<file path="config.mk">
export PLATFORM = ihp-sg13g2
export DESIGN_NAME = proc_mode_sequencer
export DESIGN_NICKNAME = d
export VERILOG_FILES = /design/src/rtl/proc_mode_sequencer_pkg.sv /design/src/rtl/proc_mode_sequencer_switch_stabilizer.sv /design/src/rtl/proc_mode_sequencer.sv
export SDC_FILE = /design/constraint.sdc
export NUM_CORES = 1
export LEC_CHECK = 0
export BUFFER_PORTS_ARGS = -buffer_cell sg13g2_buf_2
export CORE_AREA = 17 17 129 132
export DETAILED_ROUTE_END_ITERATION = 10
export DIE_AREA = 0 0 146 149
export SYNTH_ARGS = -nofsm -noshare
export SYNTH_HDL_FRONTEND = slang
export SYNTH_SLANG_ARGS = --single-unit
</file>
<file path="constraint.sdc">
create_clock -name VGA_CLK -period 2.7 [get_ports VGA_CLK]
set_input_delay 0.27 -clock VGA_CLK [delete_from_list [all_inputs] [get_ports VGA_CLK]]
set_output_delay 0.27 -clock VGA_CLK [all_outputs]
set_load 0.01 [all_outputs]
</file>
<file path="src/rtl/proc_mode_sequencer_pkg.sv">
// Shared types and helpers for the pixel-path mode sequencer.
// Mode encodings, FSM states and enable decode.
package proc_mode_sequencer_pkg;

  localparam logic [2:0] MODE_PASS = 3'b000;
  localparam logic [2:0] MODE_GREY = 3'b001;
  localparam logic [2:0] MODE_BLUR = 3'b101;
  localparam logic [2:0] MODE_EDGE = 3'b110;
  localparam logic [2:0] MODE_ZOOM = 3'b111;

  typedef enum logic [1:0] {
    RUN,
    PENDING,
    FLUSH,
    ARM
  } state_e;

  typedef struct packed {
    logic zoom;
    logic edg;
    logic blur;
    logic bright;
  } en_t;

  function automatic logic is_unsup(input logic [2:0] m);
    return (m == 3'b010) || (m == 3'b011) || (m == 3'b100);
  endfunction

  function automatic logic [2:0] map_mode(input logic [2:0] m);
    return is_unsup(m) ? MODE_PASS : m;
  endfunction

  function automatic en_t decode_en(input logic [2:0] m);
    en_t e;
    e        = '0;
    e.bright = (m == MODE_GREY);
    e.blur   = (m == MODE_BLUR);
    e.edg    = (m == MODE_EDGE);
    e.zoom   = (m == MODE_ZOOM);
    return e;
  endfunction

endpackage

</file>
<file path="src/rtl/proc_mode_sequencer_switch_stabilizer.sv">
// Synchronizes raw mode switches and accepts a value only after it
// has held steady; emits the accepted value and a 1-cycle pulse.
module switch_stabilizer #(
  parameter int SYNC_STAGES   = 2,
  parameter int STABLE_CYCLES = 250000,
  parameter int W             = 3
) (
  input  logic         clk,
  input  logic         rst_n,
  input  logic [W-1:0] sw,
  output logic [W-1:0] acc_val,
  output logic         acc_pulse
);

  localparam int CW = $clog2(STABLE_CYCLES + 1);

  logic [SYNC_STAGES-1:0][W-1:0] sync_q, sync_d;
  logic [W-1:0]  sync_v;
  logic [W-1:0]  cand_q, cand_d;
  logic [W-1:0]  acc_q, acc_d;
  logic [CW-1:0] cnt_q, cnt_d;
  logic          pulse_q, pulse_d;

  // cnt counts samples of the candidate; it parks at STABLE_CYCLES
  // so a held value is accepted exactly once.
  always_comb begin
    sync_d  = {sync_q[SYNC_STAGES-2:0], sw};
    sync_v  = sync_q[SYNC_STAGES-1];
    cand_d  = cand_q;
    cnt_d   = cnt_q;
    acc_d   = acc_q;
    pulse_d = 1'b0;
    if (sync_v != cand_q) begin
      cand_d = sync_v;
      cnt_d  = CW'(1);
    end else if (cnt_q == CW'(STABLE_CYCLES - 1)) begin
      cnt_d   = CW'(STABLE_CYCLES);
      acc_d   = cand_q;
      pulse_d = 1'b1;
    end else if (cnt_q != CW'(STABLE_CYCLES)) begin
      cnt_d = cnt_q + 1'b1;
    end
  end

  always_ff @(posedge clk or negedge rst_n) begin
    if (!rst_n) begin
      sync_q  <= '0;
      cand_q  <= '0;
      acc_q   <= '0;
      cnt_q   <= CW'(STABLE_CYCLES);
      pulse_q <= 1'b0;
    end else begin
      sync_q  <= sync_d;
      cand_q  <= cand_d;
      acc_q   <= acc_d;
      cnt_q   <= cnt_d;
      pulse_q <= pulse_d;
    end
  end

  assign acc_val   = acc_q;
  assign acc_pulse = pulse_q;

endmodule

</file>
<file path="src/rtl/proc_mode_sequencer.sv">
// Frame-synchronous processing-mode sequencer for the camera->VGA path.
// Mode changes wait for vsync fall, flush line buffers, then re-enable.
module proc_mode_sequencer
  import proc_mode_sequencer_pkg::*;
#(
  parameter int SYNC_STAGES   = 2,
  parameter int STABLE_CYCLES = 250000,
  parameter int FLUSH_CYCLES  = 16
) (
  input  logic       VGA_CLK,
  input  logic       RESET_N,
  input  logic [2:0] mode_sw,
  input  logic       vga_vs,
  input  logic       pixel_valid,
  output logic [2:0] mode_active,
  output logic       bright_en,
  output logic       blur_en,
  output logic       edge_en,
  output logic       zoom_en,
  output logic       pipe_flush,
  output logic       busy,
  output logic       unsupported,
  output logic [7:0] frame_count
);

  localparam int FW = (FLUSH_CYCLES > 1) ? $clog2(FLUSH_CYCLES) : 1;

  logic [2:0] acc_val;
  logic       acc_pulse;

  switch_stabilizer #(
    .SYNC_STAGES  (SYNC_STAGES),
    .STABLE_CYCLES(STABLE_CYCLES),
    .W            (3)
  ) u_stab (
    .clk      (VGA_CLK),
    .rst_n    (RESET_N),
    .sw       (mode_sw),
    .acc_val  (acc_val),
    .acc_pulse(acc_pulse)
  );

  state_e        state_q, state_d;
  logic [2:0]    mode_q, mode_d;
  logic [2:0]    target_q, target_d;
  logic          unsup_q, unsup_d;
  logic [FW-1:0] fcnt_q, fcnt_d;
  logic [7:0]    frame_q, frame_d;
  logic          flush_q, flush_d;
  logic          busy_q, busy_d;
  en_t           en_q, en_d;
  logic          vs_q;
  logic          frame_edge;
  logic [2:0]    req;

  always_comb begin
    frame_edge = vs_q & ~vga_vs;
    req        = map_mode(acc_val);
    state_d    = state_q;
    mode_d     = mode_q;
    target_d   = target_q;
    fcnt_d     = fcnt_q;
    flush_d    = 1'b0;
    unsup_d    = unsup_q;
    frame_d    = frame_q + {7'd0, frame_edge};
    if (acc_pulse) unsup_d = is_unsup(acc_val);
    unique case (state_q)
      RUN: begin
        if (req != mode_q) begin
          state_d  = PENDING;
          target_d = req;
        end
      end
      PENDING: begin
        if (acc_pulse && req == mode_q) begin
          state_d = RUN;
        end else begin
          if (acc_pulse) target_d = req;
          if (frame_edge) begin
            state_d = FLUSH;
            fcnt_d  = '0;
            flush_d = 1'b1;
          end
        end
      end
      FLUSH: begin
        if (fcnt_q == FW'(FLUSH_CYCLES - 1)) begin
          state_d = ARM;
          mode_d  = target_q;
        end else begin
          fcnt_d  = fcnt_q + 1'b1;
          flush_d = 1'b1;
        end
      end
      ARM: begin
        if (!pixel_valid) state_d = RUN;
      end
      default: state_d = RUN;
    endcase
    busy_d = (state_d != RUN);
    // Old enables stay live while pending; dark from flush until RUN.
    en_d = (state_d == RUN || state_d == PENDING) ?
           decode_en(mode_d) : '0;
  end

  always_ff @(posedge VGA_CLK or negedge RESET_N) begin
    if (!RESET_N) begin
      state_q  <= RUN;
      mode_q   <= MODE_PASS;
      target_q <= MODE_PASS;
      unsup_q  <= 1'b0;
      fcnt_q   <= '0;
      frame_q  <= '0;
      flush_q  <= 1'b0;
      busy_q   <= 1'b0;
      en_q     <= '0;
      vs_q     <= 1'b0;
    end else begin
      state_q  <= state_d;
      mode_q   <= mode_d;
      target_q <= target_d;
      unsup_q  <= unsup_d;
      fcnt_q   <= fcnt_d;
      frame_q  <= frame_d;
      flush_q  <= flush_d;
      busy_q   <= busy_d;
      en_q     <= en_d;
      vs_q     <= vga_vs;
    end
  end

  assign mode_active = mode_q;
  assign bright_en   = en_q.bright;
  assign blur_en     = en_q.blur;
  assign edge_en     = en_q.edg;
  assign zoom_en     = en_q.zoom;
  assign pipe_flush  = flush_q;
  assign busy        = busy_q;
  assign unsupported = unsup_q;
  assign frame_count = frame_q;

endmodule

</file>
<file path="ihp-sg13g2_excerpts/config.mk">
# Some lines of ihp-sg13g2/config.mk
# The design's config.mk overrides what is set with ?=.
export DONT_USE_CELLS += \
sg13g2_lgcp_1 \
sg13g2_sighold \
sg13g2_slgcp_1 \
sg13g2_dfrbp_2
export IO_PLACER_V ?= Metal2
export IO_PLACER_H ?= Metal3
export MIN_ROUTING_LAYER    ?= Metal2
export MAX_ROUTING_LAYER    ?= Metal5
</file>
<file path="ihp-sg13g2_excerpts/tech.lef">
# Some lines of ihp-sg13g2/lef/sg13g2_tech.lef
LAYER Metal2
  TYPE ROUTING ;
  DIRECTION VERTICAL ;
  PITCH 0.48 ;
  WIDTH 0.20 ;
END Metal2
LAYER Metal3
  TYPE ROUTING ;
  DIRECTION HORIZONTAL ;
  PITCH 0.42 ;
  WIDTH 0.20 ;
END Metal3
LAYER Metal4
  TYPE ROUTING ;
  DIRECTION VERTICAL ;
  PITCH 0.48 ;
  WIDTH 0.20 ;
END Metal4
LAYER Metal5
  TYPE ROUTING ;
  DIRECTION HORIZONTAL ;
  PITCH 0.42 ;
  WIDTH 0.20 ;
END Metal5
# Some lines of ihp-sg13g2/lef/sg13g2_stdcell.lef
SITE CoreSite
  CLASS CORE ;
  SIZE 0.48 BY 3.78 ;
END CoreSite
</file>
<file path="ihp-sg13g2_excerpts/setRC.tcl">
# Some lines of ihp-sg13g2/setRC.tcl
# Resistance in kohm and capacitance in pF, per um of wire. Final timing uses extracted values instead.
set_layer_rc -layer Metal2 -resistance 2.53519E-03 -capacitance 1.69121E-04
set_layer_rc -layer Metal3 -resistance 1.54329E-03 -capacitance 1.82832E-04
set_layer_rc -layer Metal4 -resistance 6.31424E-04 -capacitance 1.66454E-04
set_layer_rc -layer Metal5 -resistance 6.84051E-04 -capacitance 8.57431E-05
set_wire_rc -signal -resistance 2.07259E-03 -capacitance 1.73072E-04
set_wire_rc -clock -resistance 2.48603E-03 -capacitance 1.44812E-04
</file>
<file path="ihp-sg13g2_excerpts/cells.lib">
/* Parts of the Liberty data used for synthesis and timing (excerpt, values as in the source).
   Cells: for some kinds of gate, the type with the most total area after synthesis of run 1. Some
   cells of the worst setup path after synthesis of run 1 are included. Some of that path's arcs
   have their delay table, with only the index points near the path's slews and loads. Of an arc's
   conditions, only those that set its delay on the path are kept. The other tables are samples, cut
   to their first index points. Everything else is left out. */
/* ihp-sg13g2/lib/sg13g2_stdcell_typ_1p20V_25C.lib */
library (sg13g2_stdcell_typ_1p20V_25C) {
  delay_model : table_lookup;
  capacitive_load_unit (1,pf);
  leakage_power_unit : "1pW";
  time_unit : "1ns";
  voltage_unit : "1V";
  nom_temperature : 25;
  nom_voltage : 1.2;
  operating_conditions (sg13g2_stdcell_typ_1p20V_25C) {
    process : 1;
    temperature : 25;
    voltage : 1.2;
  }
  power_lut_template (POWER_7x7ds1) {
    variable_1 : input_transition_time;
    variable_2 : total_output_net_capacitance;
  }
  lu_table_template (TIMING_DELAY_7x7ds1) {
    variable_1 : input_net_transition;
    variable_2 : total_output_net_capacitance;
  }
  power_lut_template (passive_POWER_7x1ds1) {
    variable_1 : input_transition_time;
  }
  cell (sg13g2_dfrbpq_1) {
    area : 48.9888;
    cell_leakage_power : 510.516;
    pin (Q) {
      direction : "output";
      function : "IQ";
      max_capacitance : 0.3;
      timing () {
        related_pin : "CLK";
        timing_sense : non_unate;
        timing_type : rising_edge;
        cell_rise (TIMING_DELAY_7x7ds1) {
          index_1 ("0.0186, 0.0966");
          index_2 ("0.001, 0.0234");
          values ( \
            "0.156312, 0.221556", \
            "0.193883, 0.259702" \
          );
        }
      }
    }
    pin (CLK) {
      direction : "input";
      capacitance : 0.00276968;
      internal_power () {
        rise_power (passive_POWER_7x1ds1) {
          index_1 ("0.0186, 0.0966");
          values ( \
            "0.0110468, 0.0106605" \
          );
        }
      }
    }
    pin (D) {
      direction : "input";
      capacitance : 0.00141962;
    }
    pin (RESET_B) {
      direction : "input";
      capacitance : 0.00508666;
    }
    ff (IQ,IQN) {
      clear : "RESET_B'";
      clocked_on : "CLK";
      next_state : "D";
    }
  }
  cell (sg13g2_mux2_1) {
    area : 18.144;
    cell_leakage_power : 246.339;
    pin (X) {
      direction : "output";
      function : "(!S*A0)+(S*A1)";
      max_capacitance : 0.3;
    }
    pin (A0) {
      direction : "input";
      capacitance : 0.00278055;
    }
    pin (A1) {
      direction : "input";
      capacitance : 0.00288461;
    }
    pin (S) {
      direction : "input";
      capacitance : 0.00505031;
    }
  }
  cell (sg13g2_nand2_1) {
    area : 7.2576;
    cell_leakage_power : 81.2456;
    pin (Y) {
      direction : "output";
      function : "!(A*B)";
      max_capacitance : 0.3;
    }
    pin (A) {
      direction : "input";
      capacitance : 0.00288593;
    }
    pin (B) {
      direction : "input";
      capacitance : 0.00297812;
    }
  }
  cell (sg13g2_nand4_1) {
    area : 10.8864;
    pin (Y) {
      direction : "output";
      function : "!(A*B*C*D)";
      max_capacitance : 0.3;
      timing () {
        related_pin : "C";
        timing_sense : negative_unate;
        timing_type : combinational;
        cell_fall (TIMING_DELAY_7x7ds1) {
          index_1 ("0.0966, 0.174, 0.3294");
          index_2 ("0.001, 0.0234");
          values ( \
            "0.10484, 0.287102", \
            "0.122763, 0.31317", \
            "0.149237, 0.359991" \
          );
        }
      }
    }
    pin (A) {
      direction : "input";
      capacitance : 0.00287103;
    }
    pin (B) {
      direction : "input";
      capacitance : 0.00301034;
    }
    pin (C) {
      direction : "input";
      capacitance : 0.00302907;
    }
    pin (D) {
      direction : "input";
      capacitance : 0.00299934;
    }
  }
  cell (sg13g2_nor2_1) {
    area : 7.2576;
    cell_leakage_power : 82.9235;
    pin (Y) {
      direction : "output";
      function : "!(A+B)";
      max_capacitance : 0.3;
    }
    pin (A) {
      direction : "input";
      capacitance : 0.00304068;
    }
    pin (B) {
      direction : "input";
      capacitance : 0.00291906;
    }
  }
  cell (sg13g2_nor4_2) {
    area : 21.7728;
    pin (Y) {
      direction : "output";
      function : "!(A+B+C+D)";
      max_capacitance : 0.6;
      timing () {
        related_pin : "A";
        timing_sense : negative_unate;
        timing_type : combinational;
        cell_rise (TIMING_DELAY_7x7ds1) {
          index_1 ("0.0966, 0.174, 0.3294, 0.6408");
          index_2 ("0.001, 0.0468");
          values ( \
            "0.13666, 0.41212", \
            "0.153314, 0.431654", \
            "0.175937, 0.465974", \
            "0.202236, 0.523651" \
          );
        }
      }
    }
    pin (A) {
      direction : "input";
      capacitance : 0.00575888;
    }
    pin (B) {
      direction : "input";
      capacitance : 0.00571716;
    }
    pin (C) {
      direction : "input";
      capacitance : 0.00567206;
    }
    pin (D) {
      direction : "input";
      capacitance : 0.00553397;
    }
  }
  cell (sg13g2_xnor2_1) {
    area : 14.5152;
    cell_leakage_power : 194.767;
    pin (Y) {
      direction : "output";
      function : "!(A^B)";
      max_capacitance : 0.3;
      internal_power () {
        related_pin : "B";
        rise_power (POWER_7x7ds1) {
          index_1 ("0.0186, 0.0966");
          index_2 ("0.001, 0.0234");
          values ( \
            "0.00795466, 0.0079216", \
            "0.00761747, 0.00777512" \
          );
        }
      }
    }
    pin (A) {
      direction : "input";
      capacitance : 0.00562179;
    }
    pin (B) {
      direction : "input";
      capacitance : 0.00508831;
    }
  }
  cell (sg13g2_xor2_1) {
    area : 14.5152;
    pin (X) {
      direction : "output";
      function : "(A^B)";
      max_capacitance : 0.3;
      timing () {
        related_pin : "B";
        timing_sense : positive_unate;
        timing_type : combinational;
        when : "!A";
        cell_fall (TIMING_DELAY_7x7ds1) {
          index_1 ("0.0966, 0.174, 0.3294");
          index_2 ("0.001, 0.0234, 0.039");
          values ( \
            "0.112178, 0.174534, 0.210026", \
            "0.133433, 0.197358, 0.233275", \
            "0.163567, 0.230612, 0.266597" \
          );
        }
      }
    }
    pin (A) {
      direction : "input";
      capacitance : 0.00574527;
    }
    pin (B) {
      direction : "input";
      capacitance : 0.00513561;
    }
  }
}
</file>
Yosys cells after proc, flatten, opt, wreduce, memory -nomap -nowiden
Cells that the tools add are included.

word-level totals
  word-level logic and storage cells = 87
  register bits after elaboration = 59
  bits of input ports = 7
  output and inout bits = 18

cells by class
  multiplexer cells = 27
  bitwise logic cells = 3
  eq/ne operators = 22
  add/sub/neg operators = 3
  reductions and logical operators = 13

operator list
  operator                                                                count
  18-bit 2-to-1 mux                                                       3
  18-bit by 1-bit adder with 18-bit output (second input constant)        1
  18-bit equality test (second input constant)                            1
  3-bit 2-to-1 mux                                                        6
  18-bit != test (second input constant)                                  1
  4-bit 2-to-1 mux                                                        4
  3-bit equality test (second input constant)                             4
  2-bit 2-to-1 mux                                                        5
  8-bit by 1-bit adder with 8-bit output                                  1
  2-bit != test (second input constant)                                   4
  2-bit case mux with 4 select lines                                      1
  4-bit case mux with 2 select lines                                      1
  4-bit AND reduction                                                     2
  3-bit by 2-bit equality test with 1-bit output (second input constant)  2
  3-bit != test                                                           2
  3-bit case mux with 2 select lines                                      1
  2-bit nonzero test                                                      3
  1-bit 2-to-1 mux                                                        5
  4-bit by 1-bit adder with 4-bit output (second input constant)          1
  2-bit by 1-bit equality test with 1-bit output (second input constant)  2
  2-bit equality test (second input constant)                             2
  4-bit equality test (second input constant)                             1
  2-bit zero test                                                         2
  3-bit by 1-bit equality test with 1-bit output (second input constant)  1
  other kinds (9)                                                         12

Logic depth before layout (Yosys ltp)
Gate-level depths: netlist of run 1.

  word-level depth = 11
  gate-level depth with buffers = 8

Modules after synthesis
A second synthesis of run 1 with hierarchy kept.

second synthesis, totals
  cell total of the unflattened synthesis = 243
  area, all modules = 4,855.3 µm²

by module, submodules not included
  module               cells each  area each (µm²)  times used
  switch_stabilizer    122         2,511.1          1
  proc_mode_sequencer  121         2,344.1          1

Least setup slack after synthesis of run 1
Ideal clock, no wire load.

  path type = register -> register
  start = register u_stab.cnt_q[0]
  end = register u_stab.cnt_q[17]
  arrival time = 1,089 ps
  clock period less this slack = 1,207 ps
  path slack = 1,493 ps
  path buffers = 0
  stages on the path, launching flop included = 6
  setup time = 118 ps
  required time = 2,582 ps
  path through = dfrbpq_1 > nand4_1 > nor4_2 > nand4_1 > xor2_1 > nand2_1

between the ends
  word-level cells in the longest chain between the ends = 4
  elaborated cells between the ends (all ways) = 7
  those cells by class = 1 x add/sub; 2 x eq/ne; 3 x mux; 1 x reduce/logical

ends and longest elaborated chain
  item                                      RTL line                                     source
  start, declared                           proc_mode_sequencer_switch_stabilizer.sv:21  logic [CW-1:0] cnt_q, cnt_d;
  start signal, assigned                    proc_mode_sequencer_switch_stabilizer.sv:50  cnt_q <= CW'(STABLE_CYCLES);
  start signal, assigned                    proc_mode_sequencer_switch_stabilizer.sv:56  cnt_q <= cnt_d;
  18-bit by 1-bit adder with 18-bit output  proc_mode_sequencer_switch_stabilizer.sv:41  cnt_d = cnt_q + 1'b1;
  18-bit 2-to-1 mux                         proc_mode_sequencer_switch_stabilizer.sv:40  end else if (cnt_q != CW'(STABLE_CYCLES)) begin
  18-bit 2-to-1 mux                         proc_mode_sequencer_switch_stabilizer.sv:36  end else if (cnt_q == CW'(STABLE_CYCLES - 1)) begin
  18-bit 2-to-1 mux                         proc_mode_sequencer_switch_stabilizer.sv:33  if (sync_v != cand_q) begin

Parallel ways exist; a longest one is shown, timed or not. The select of a mux whose other input is x is not followed.
A chain may end at the register's enable or synchronous reset.

Cells and area after synthesis of run 1, for the excerpt's cell types
cells by type
  cell                           count  area (µm²)
  dfrbpq_1                       59     2,890.3
  xnor2_1                        14     203.2
  xor2_1                         13     188.7
  mux2_1                         10     181.4
  nor2_1                         23     166.9
  nand2_1                        19     137.9
  nand4_1                        5      54.4
  nor4_2                         1      21.8
  types not in the excerpt (20)  114    1,066.8
  all cells                      258    4,911.5

Cell delays on the worst setup path before layout of run 1
Ideal clock, no wire load.

start of the path
  path type = register -> register
  clock arrival at the launching flip-flop = 0.0000 ns

arc by arc
  cell      pins      edge in and out  slew at the input (ns)  load capacitance (pF)  arc delay (ns)  arrival at the output (ns)
  dfrbpq_1  CLK to Q  rise to rise     0.0000                  0.0179                 0.1964          0.1964
  nand4_1   B to Y    rise to fall     0.0820                  0.0205                 0.2513          0.4477
  nor4_2    A to Y    fall to rise     0.2550                  0.0235                 0.3048          0.7525
  nand4_1   C to Y    rise to fall     0.2624                  0.0050                 0.1744          0.9269
  xor2_1    B to X    fall to fall     0.1142                  0.0029                 0.1222          1.0491
  nand2_1   B to Y    fall to rise     0.0549                  0.0014                 0.0398          1.0889

at the end point
  arrival time = 1.0889 ns
  required time = 2.5819 ns
  path slack = 1.4931 ns

==> flow_summary.toml, run 1 <==
[yosys]
yosys_warnings = 1
synthCells = 258
synth_area_um2 = 4912
synth.distinct_cells = 28
synth.area.top_cells = "dfrbpq_1, xnor2_1, xor2_1"
synth_nets = 265
yosysTopAreaCell = "dfrbpq_1"
yosysSeqAreaShare_pct = 58.85
yosysMostFrequentCell = "dfrbpq_1"
ys_seq_elements = 59
ys.flop_type = "dfrbpq_1"
yosysTopAreaCellShare_pct = 58.85
ys_top_cells_by_count = "dfrbpq_1, nor2_1, nand2_1, xnor2_1"
syn_area_per_cell_um2 = 19.04

[route]
drc_errors = 0
ant_nets = 0
routed-via-count = 1866
wl_per_cell_um = 22.20
firstDrtPassIters = 4
drt_iter0_markers = 87
wl_um = 6883
drt-vias-per-instance = 6.019

[global_routing]
grt_max_degree = 17
grt_use_total_pct = 4.814
antenna_found_initial = 0
grt_pass1_wl_um = 11640
grt_pass1_vias = 1976
grt-ovfl-total = 0

[cts]
numCtsBuffers = 17
cts_tree = "done"
htreeDepth = 4
clkSinkCount = 59
cts_setup_buffers = 0
clk_pin_slew_ns = 0.03
ctsRootBufferMaster = "buf_4"
cts.path.max_buffers = 2
clk_latency_ns = 0.33

[flow_run]
maxCapViolations = 0

[power]
seqPwrFrac_pct = 59.8
p_sw_mw = 0.4029
cellLeakagePower_nw = 442.2
powerDensity_nw_per_um2 = 402.7
vdd_drop_max_mv = 3.414
p_int_mw = 1.852
p_comb_share_pct = 9.3
p_sw_share_pct = 17.86
power_frac_clock_pct = 30.9

[timing]
drv_slew = 0
hold_viol = 0
fin_ws_ns = 1.268
relSlewSlack_pct = 86.78
worstMarginPinSlew_ns = 0.3314
fin_crit_sh_pct = 53.05
drv_fanout = 1
setup_tns_ns = 0
layout_min_cycle_time_ns = 1.432
fmax_mhz = 698.2
setup_viol = 0
rsz0062_at_grt = "no"
clock_skew_ns = 0.003388

[placed_design]
place_ws_ns = 1.287
routabilityCongestion = 0.4621
place_hpwl_um = 4900
numPortBuffers = 24
dpl.cell_count = 286

[die]
coreArea_um2 = 12210
die_area_um2 = 21750
num_tap_cells = 0
die_h_um = 149
num_rows = 29
die_w_um = 146
io_pins = 25
start_util_pct = 40.23

[final_layout]
num_antenna_cells = 0
nNetsFinal = 314
utilization_pct = 45.88
register_area_um2 = 2890
multiInputGateArea_um2 = 1865
fill_cells = 714
fin_cells = 310
layout-drive-gt1-share_pct = 13.55
area_delta_synth_final_pct = 14.04

[setup_path]
reg2reg_from = "u_stab.acc_val[2]$_DFFE_PN0P_"
required_ns = 2.91
path_cells = "buf_1, xor2_1, o21ai_1, a22oi_1, o21ai_1, buf_1, and4_1"
worstReg2RegEnd = "blur_en$_DFF_PN0_"
reg2regPathDepth = 7
critPathCaptureType = "register"
path_class = "register to register"
crit_fanout = 7
crit_arrival_ns = 1.64
reg2reg_slack_ns = 1.27
crit_slowest_cell = "o21ai_1"
start_kind = "register"
cp_slowest_stage_delay_ns = 0.26

[hold_path]
hold-path-cell-count = 1
whs_endpoint = "u_stab.sync_d[4]$_DFF_PN0_"
hp-class = "input port to register"
min-delay-start = "mode_sw[1]"

[run_status]
status = "complete, but fails checks"
violations = "fanout limit"
## per-stage QoR
stage	hold WS, ns	area, µm²	power, mW
floorplan	0.1836	4912	1.485
global placement	0.1839	5149	1.565
detailed placement	0.1842	5149	1.571
CTS	0.01430	5568	2.278
global route	0.002199	5601	2.354
finish	0.03107	5601	2.255
## worst max-delay path by stage
stage / cells past startpoint / to / from / slack, ns
floorplan: 5 / u_stab.cnt_q[17]$_DFFE_PN1P_ / u_stab.cnt_q[0]$_DFFE_PN0P_ / 1.49
global placement: 7 / blur_en$_DFF_PN0_ / mode_active[2]$_DFF_PN0_ / 1.32
detailed placement: 7 / blur_en$_DFF_PN0_ / u_stab.acc_val[2]$_DFFE_PN0P_ / 1.29
CTS: 7 / blur_en$_DFF_PN0_ / mode_active[2]$_DFF_PN0_ / 1.27
global route: 7 / blur_en$_DFF_PN0_ / u_stab.acc_val[2]$_DFFE_PN0P_ / 1.09
finish: 7 / blur_en$_DFF_PN0_ / u_stab.acc_val[2]$_DFFE_PN0P_ / 1.27
## worst max-delay path: cells and delay by family (launching register included)
kind                   cells  cell delay, ns
XOR/XNOR                   1            0.09
flip-flops                 1            0.22
AO/OA/AOI/OAI              3            0.49
buffers and inverters      2            0.35
AND/OR/NAND/NOR            1            0.15
## area by class of cell
cell class	instances	share of cell area (%)
inverters	11	1.069
clock buffers	17	6.997
multi-input cells	176	33.30
flip-flops and latches	59	51.60
repair buffers	42	6.544
clock inverters	5	0.4859
## layout by cell type (no fill, tap or decap)
master         netlist  final
and2_1              10     10
buf_2                1     24
or2_1                4      4
nor2_1              23     23
nand3b_1             5      5
o21ai_1             12     12
nand3_1             13     13
xnor2_1             14     14
a22oi_1              1      1
and3_1               6      6
or3_1                1      1
a21oi_1              5      5
a21o_1               3      3
nor4_2               1      1
nand2b_1             7      7
buf_1               10     16
nor3_1               7      7
and4_1               2      2
nor2b_1              9      9
buf_4                1      1
a221oi_1             2      2
nand4_1              5      5
dlygate4sd3_1        0      2
mux2_1              10     10
dfrbpq_1            59     59
buf_8                0     16
nor4_1               4      4
inv_1               11     16
xor2_1              13     13
nand2_1             19     19
## routing by layer
metal	global-route usage, %	part of all wire [%]	wire [µm]	vias to the layer above
Metal5	0	0	0	-
Metal4	0.08673	1.2	81	0
Metal3	7.648	44	3039	25
Metal2	12.12	55	3762	828
Metal1	-	-	-	1013
## power groups by stage
stage	sequential, mW	combinational (mW)	clock, mW
2_1_floorplan	1.36	0.127	0
3_5_place_dp	1.36	0.210	0
3_3_place_gp	1.36	0.207	0
6_report	1.35	0.210	0.697
5_1_grt	1.36	0.235	0.760
4_1_cts	1.35	0.213	0.715
## flip-flops by register name, indices dropped and copies added (netlist names), 2 cells and up
register	cells
u_stab.cnt_q	18
frame_count	8
fcnt_q	4
mode_active	3
target_q	3
u_stab.acc_val	3
u_stab.cand_q	3
u_stab.sync_d	3
u_stab.sync_v	3
state_q	2
## what timing repair did
item / in CTS / in global routing
hold endpoints to repair: 0 / 2
hold buffers: 0 / 2
gates resized for setup: 0 / 0
## cells by family (layout without fill, tap and decap cells)
| group | Yosys count | in the layout | share of synthesized area [%] |
|---|---|---|---|
| simple gates | 116 | 116 | 21.57 |
| flops | 59 | 59 | 58.85 |
| xor+xnor | 27 | 27 | 7.979 |
| compound gates | 23 | 23 | 4.728 |
| buf+inv | 23 | 75 | 3.177 |
| mux | 10 | 10 | 3.694 |
Note: power is estimated with default switching activity, not from simulation.
==> run 2, diff against run 1 <==
Clock period 2.7 ns to 1.15 ns, I/O delays scaled along.
==> flow_summary.toml, run 2 (synthesis gave the netlist of run 1 again) <==
[die]
num_tap_cells = 0
coreArea_um2 = 12210
num_rows = 29
die_w_um = 146
die_h_um = 149
io_pins = 25
start_util_pct = 40.23
die_area_um2 = 21750

[power]
p_int_mw = 4.380
seqPwrFrac_pct = 58.7
p_sw_mw = 0.9675
cellLeakagePower_nw = 424.0
p_total_mw = 5.348
p_comb_share_pct = 10.4
power_frac_clock_pct = 30.9
vdd_drop_max_mv = 14.44
powerDensity_nw_per_um2 = 893.4
p_sw_share_pct = 18.09

[final_layout]
area_delta_synth_final_pct = 21.87
final_cell_mix = "dfrbpq_1, buf_1, buf_2"
layout_commonest_cell = "dfrbpq_1"
utilization_pct = 49.03
largest_register_ffs = 18
layout-drive-gt1-share_pct = 18.26
nNetsFinal = 349
num_antenna_cells = 0
regMostFlops = "u_stab.cnt_q"
fin_area_um2 = 5986

[cts]
htreeDepth = 4
ctsRootBufferMaster = "buf_4"
clkSinkCount = 59
clk_latency_ns = 0.33
cts.path.max_buffers = 2
numCtsBuffers = 17
cts_tree = "done"
clk_pin_slew_ns = 0.03

[placed_design]
numPortBuffers = 24
place_hpwl_um = 5406
routabilityCongestion = 0.4640
postPlaceCellArea_um2 = 5405
place_ws_ns = -0.04443

[setup_path]
cp_slowest_stage_delay_ns = 0.20
crit_arrival_ns = 1.34
worstReg2RegEnd = "blur_en$_DFF_PN0_"
required_ns = 1.36
crit_slowest_cell = "dfrbpq_2"
critPathLaunch = "u_stab.acc_val[2]$_DFFE_PN0P_"
crit_fanout = 5
path_class = "register to register"
cpMostUsedCell = "o21ai_1"
critPathCaptureType = "register"
critPathTopFamily = "compound AO/OA/AOI/OAI gates"
setup.worst_path.end = "blur_en$_DFF_PN0_"
worstPathBufferInverterCount = 2
start_kind = "register"
reg2reg_slack_ns = 0.02
reg2regPathDepth = 7
reg2reg_from = "u_stab.acc_val[2]$_DFFE_PN0P_"
path_depth = 7
path_cells = "buf_8, xor2_1, o21ai_1, a22oi_1, o21ai_1, buf_2, and4_1"

[timing]
relSlewSlack_pct = 90.40
layout_min_cycle_time_ns = 1.128
setup_viol = 0
fmax_mhz = 886.6
hold_viol = 0
clock_skew_ns = 0.006158
drv_fanout = 1
worstMarginPinSlew_ns = 0.2406
fin_ws_ns = 0.02215
drv_slew = 0
rsz0062_at_grt = "yes"
fin_crit_sh_pct = 98.07

[hold_path]
hp-class = "input port to register"
hold-path-cell-count = 3
min-delay-start = "pixel_valid"

[route]
firstDrtPassIters = 4
routed-via-count = 1955
wl_per_cell_um = 21.34
wl_um = 7361
wl_metal2_um = 4021
drt_iter0_markers = 100
wl_metal4_um = 123
ant_nets = 0
wl_metal3_um = 3216
drt-vias-per-instance = 5.667
drc_errors = 0

[global_routing]
grt-ovfl-total = 0
grt_pass1_wl_um = 12100
antenna_found_initial = 0
grt_max_degree = 17
grt_pass1_vias = 1980
grt_use_total_pct = 5.045

[flow_run]
maxCapViolations = 0

[run_status]
violations = "fanout limit"
status = "complete, but fails checks"
[run 2: cell types whose count changed in the layout (fill, tap and decap cells not counted), sizes merged]
cell	delta
buf	+33
dlygate4sd3	+2
[run 2: worst min-delay path by stage]
stage,endpoint,slack (ns)
2_1_floorplan,u_stab.sync_d[3]$_DFF_PN0_,0.15
3_3_place_gp,u_stab.sync_v[0]$_DFF_PN0_,0.18
3_5_place_dp,u_stab.sync_v[0]$_DFF_PN0_,0.18
4_1_cts,state_q[0]$_DFF_PN0_,0.01
5_1_grt,state_q[0]$_DFF_PN0_,0.02
6_report,state_q[0]$_DFF_PN0_,0.03
[run 2: metal layers]
metal | share of wire (%) | global-route usage, % | vias up
Metal5 | 0 | 0 | -
Metal1 | - | - | 1090
Metal2 | 55 | 12.99 | 839
Metal3 | 44 | 7.872 | 26
Metal4 | 1.7 | 0 | 0
[run 2: area by class of cell]
class / count / area [µm²]
clock buffers: 17 / 391.9
fillers: 693 / 6222
repair buffers: 77 / 711.2
flip-flops and latches: 59 / 2898
multi-input cells: 176 / 1898
inverters: 11 / 59.88
clock inverters: 5 / 27.22
[run 2: power groups by stage]
stage               Sequential [mW]  Combinational (mW)  Clock (mW)
detailed placement             3.17               0.556           0
finish                         3.14               0.556        1.65
global placement               3.16               0.546           0
floorplan                      3.19               0.297           0
global route                   3.16               0.620        1.79
CTS                            3.14               0.567        1.70
[run 2: timing repair]
action,in CTS,in global routing
setup buffers,2,2
endpoints found under the setup margin,8,19
hold buffers,4,0
gates resized for setup,3,10
endpoints found under the hold margin,4,0
pin swaps,3,5
[run 2: worst reg2reg max path: stages, from the launching register on]
cell      delay [ns]
dfrbpq_2        0.20
buf_8           0.08
xor2_1          0.11
o21ai_1         0.12
a22oi_1         0.10
o21ai_1         0.14
buf_2           0.13
and4_1          0.14
[run 2: stage by stage]
stage                     std cells  hold WS (ns)  setup TNS [ns]
after floorplan                 258        0.1472               0
after global placement          315        0.1849         -0.2090
after detailed placement        315        0.1845         -0.1623
after CTS                       343       0.01490               0
after global routing            345       0.01789         -0.4691
final                           345       0.03339               0
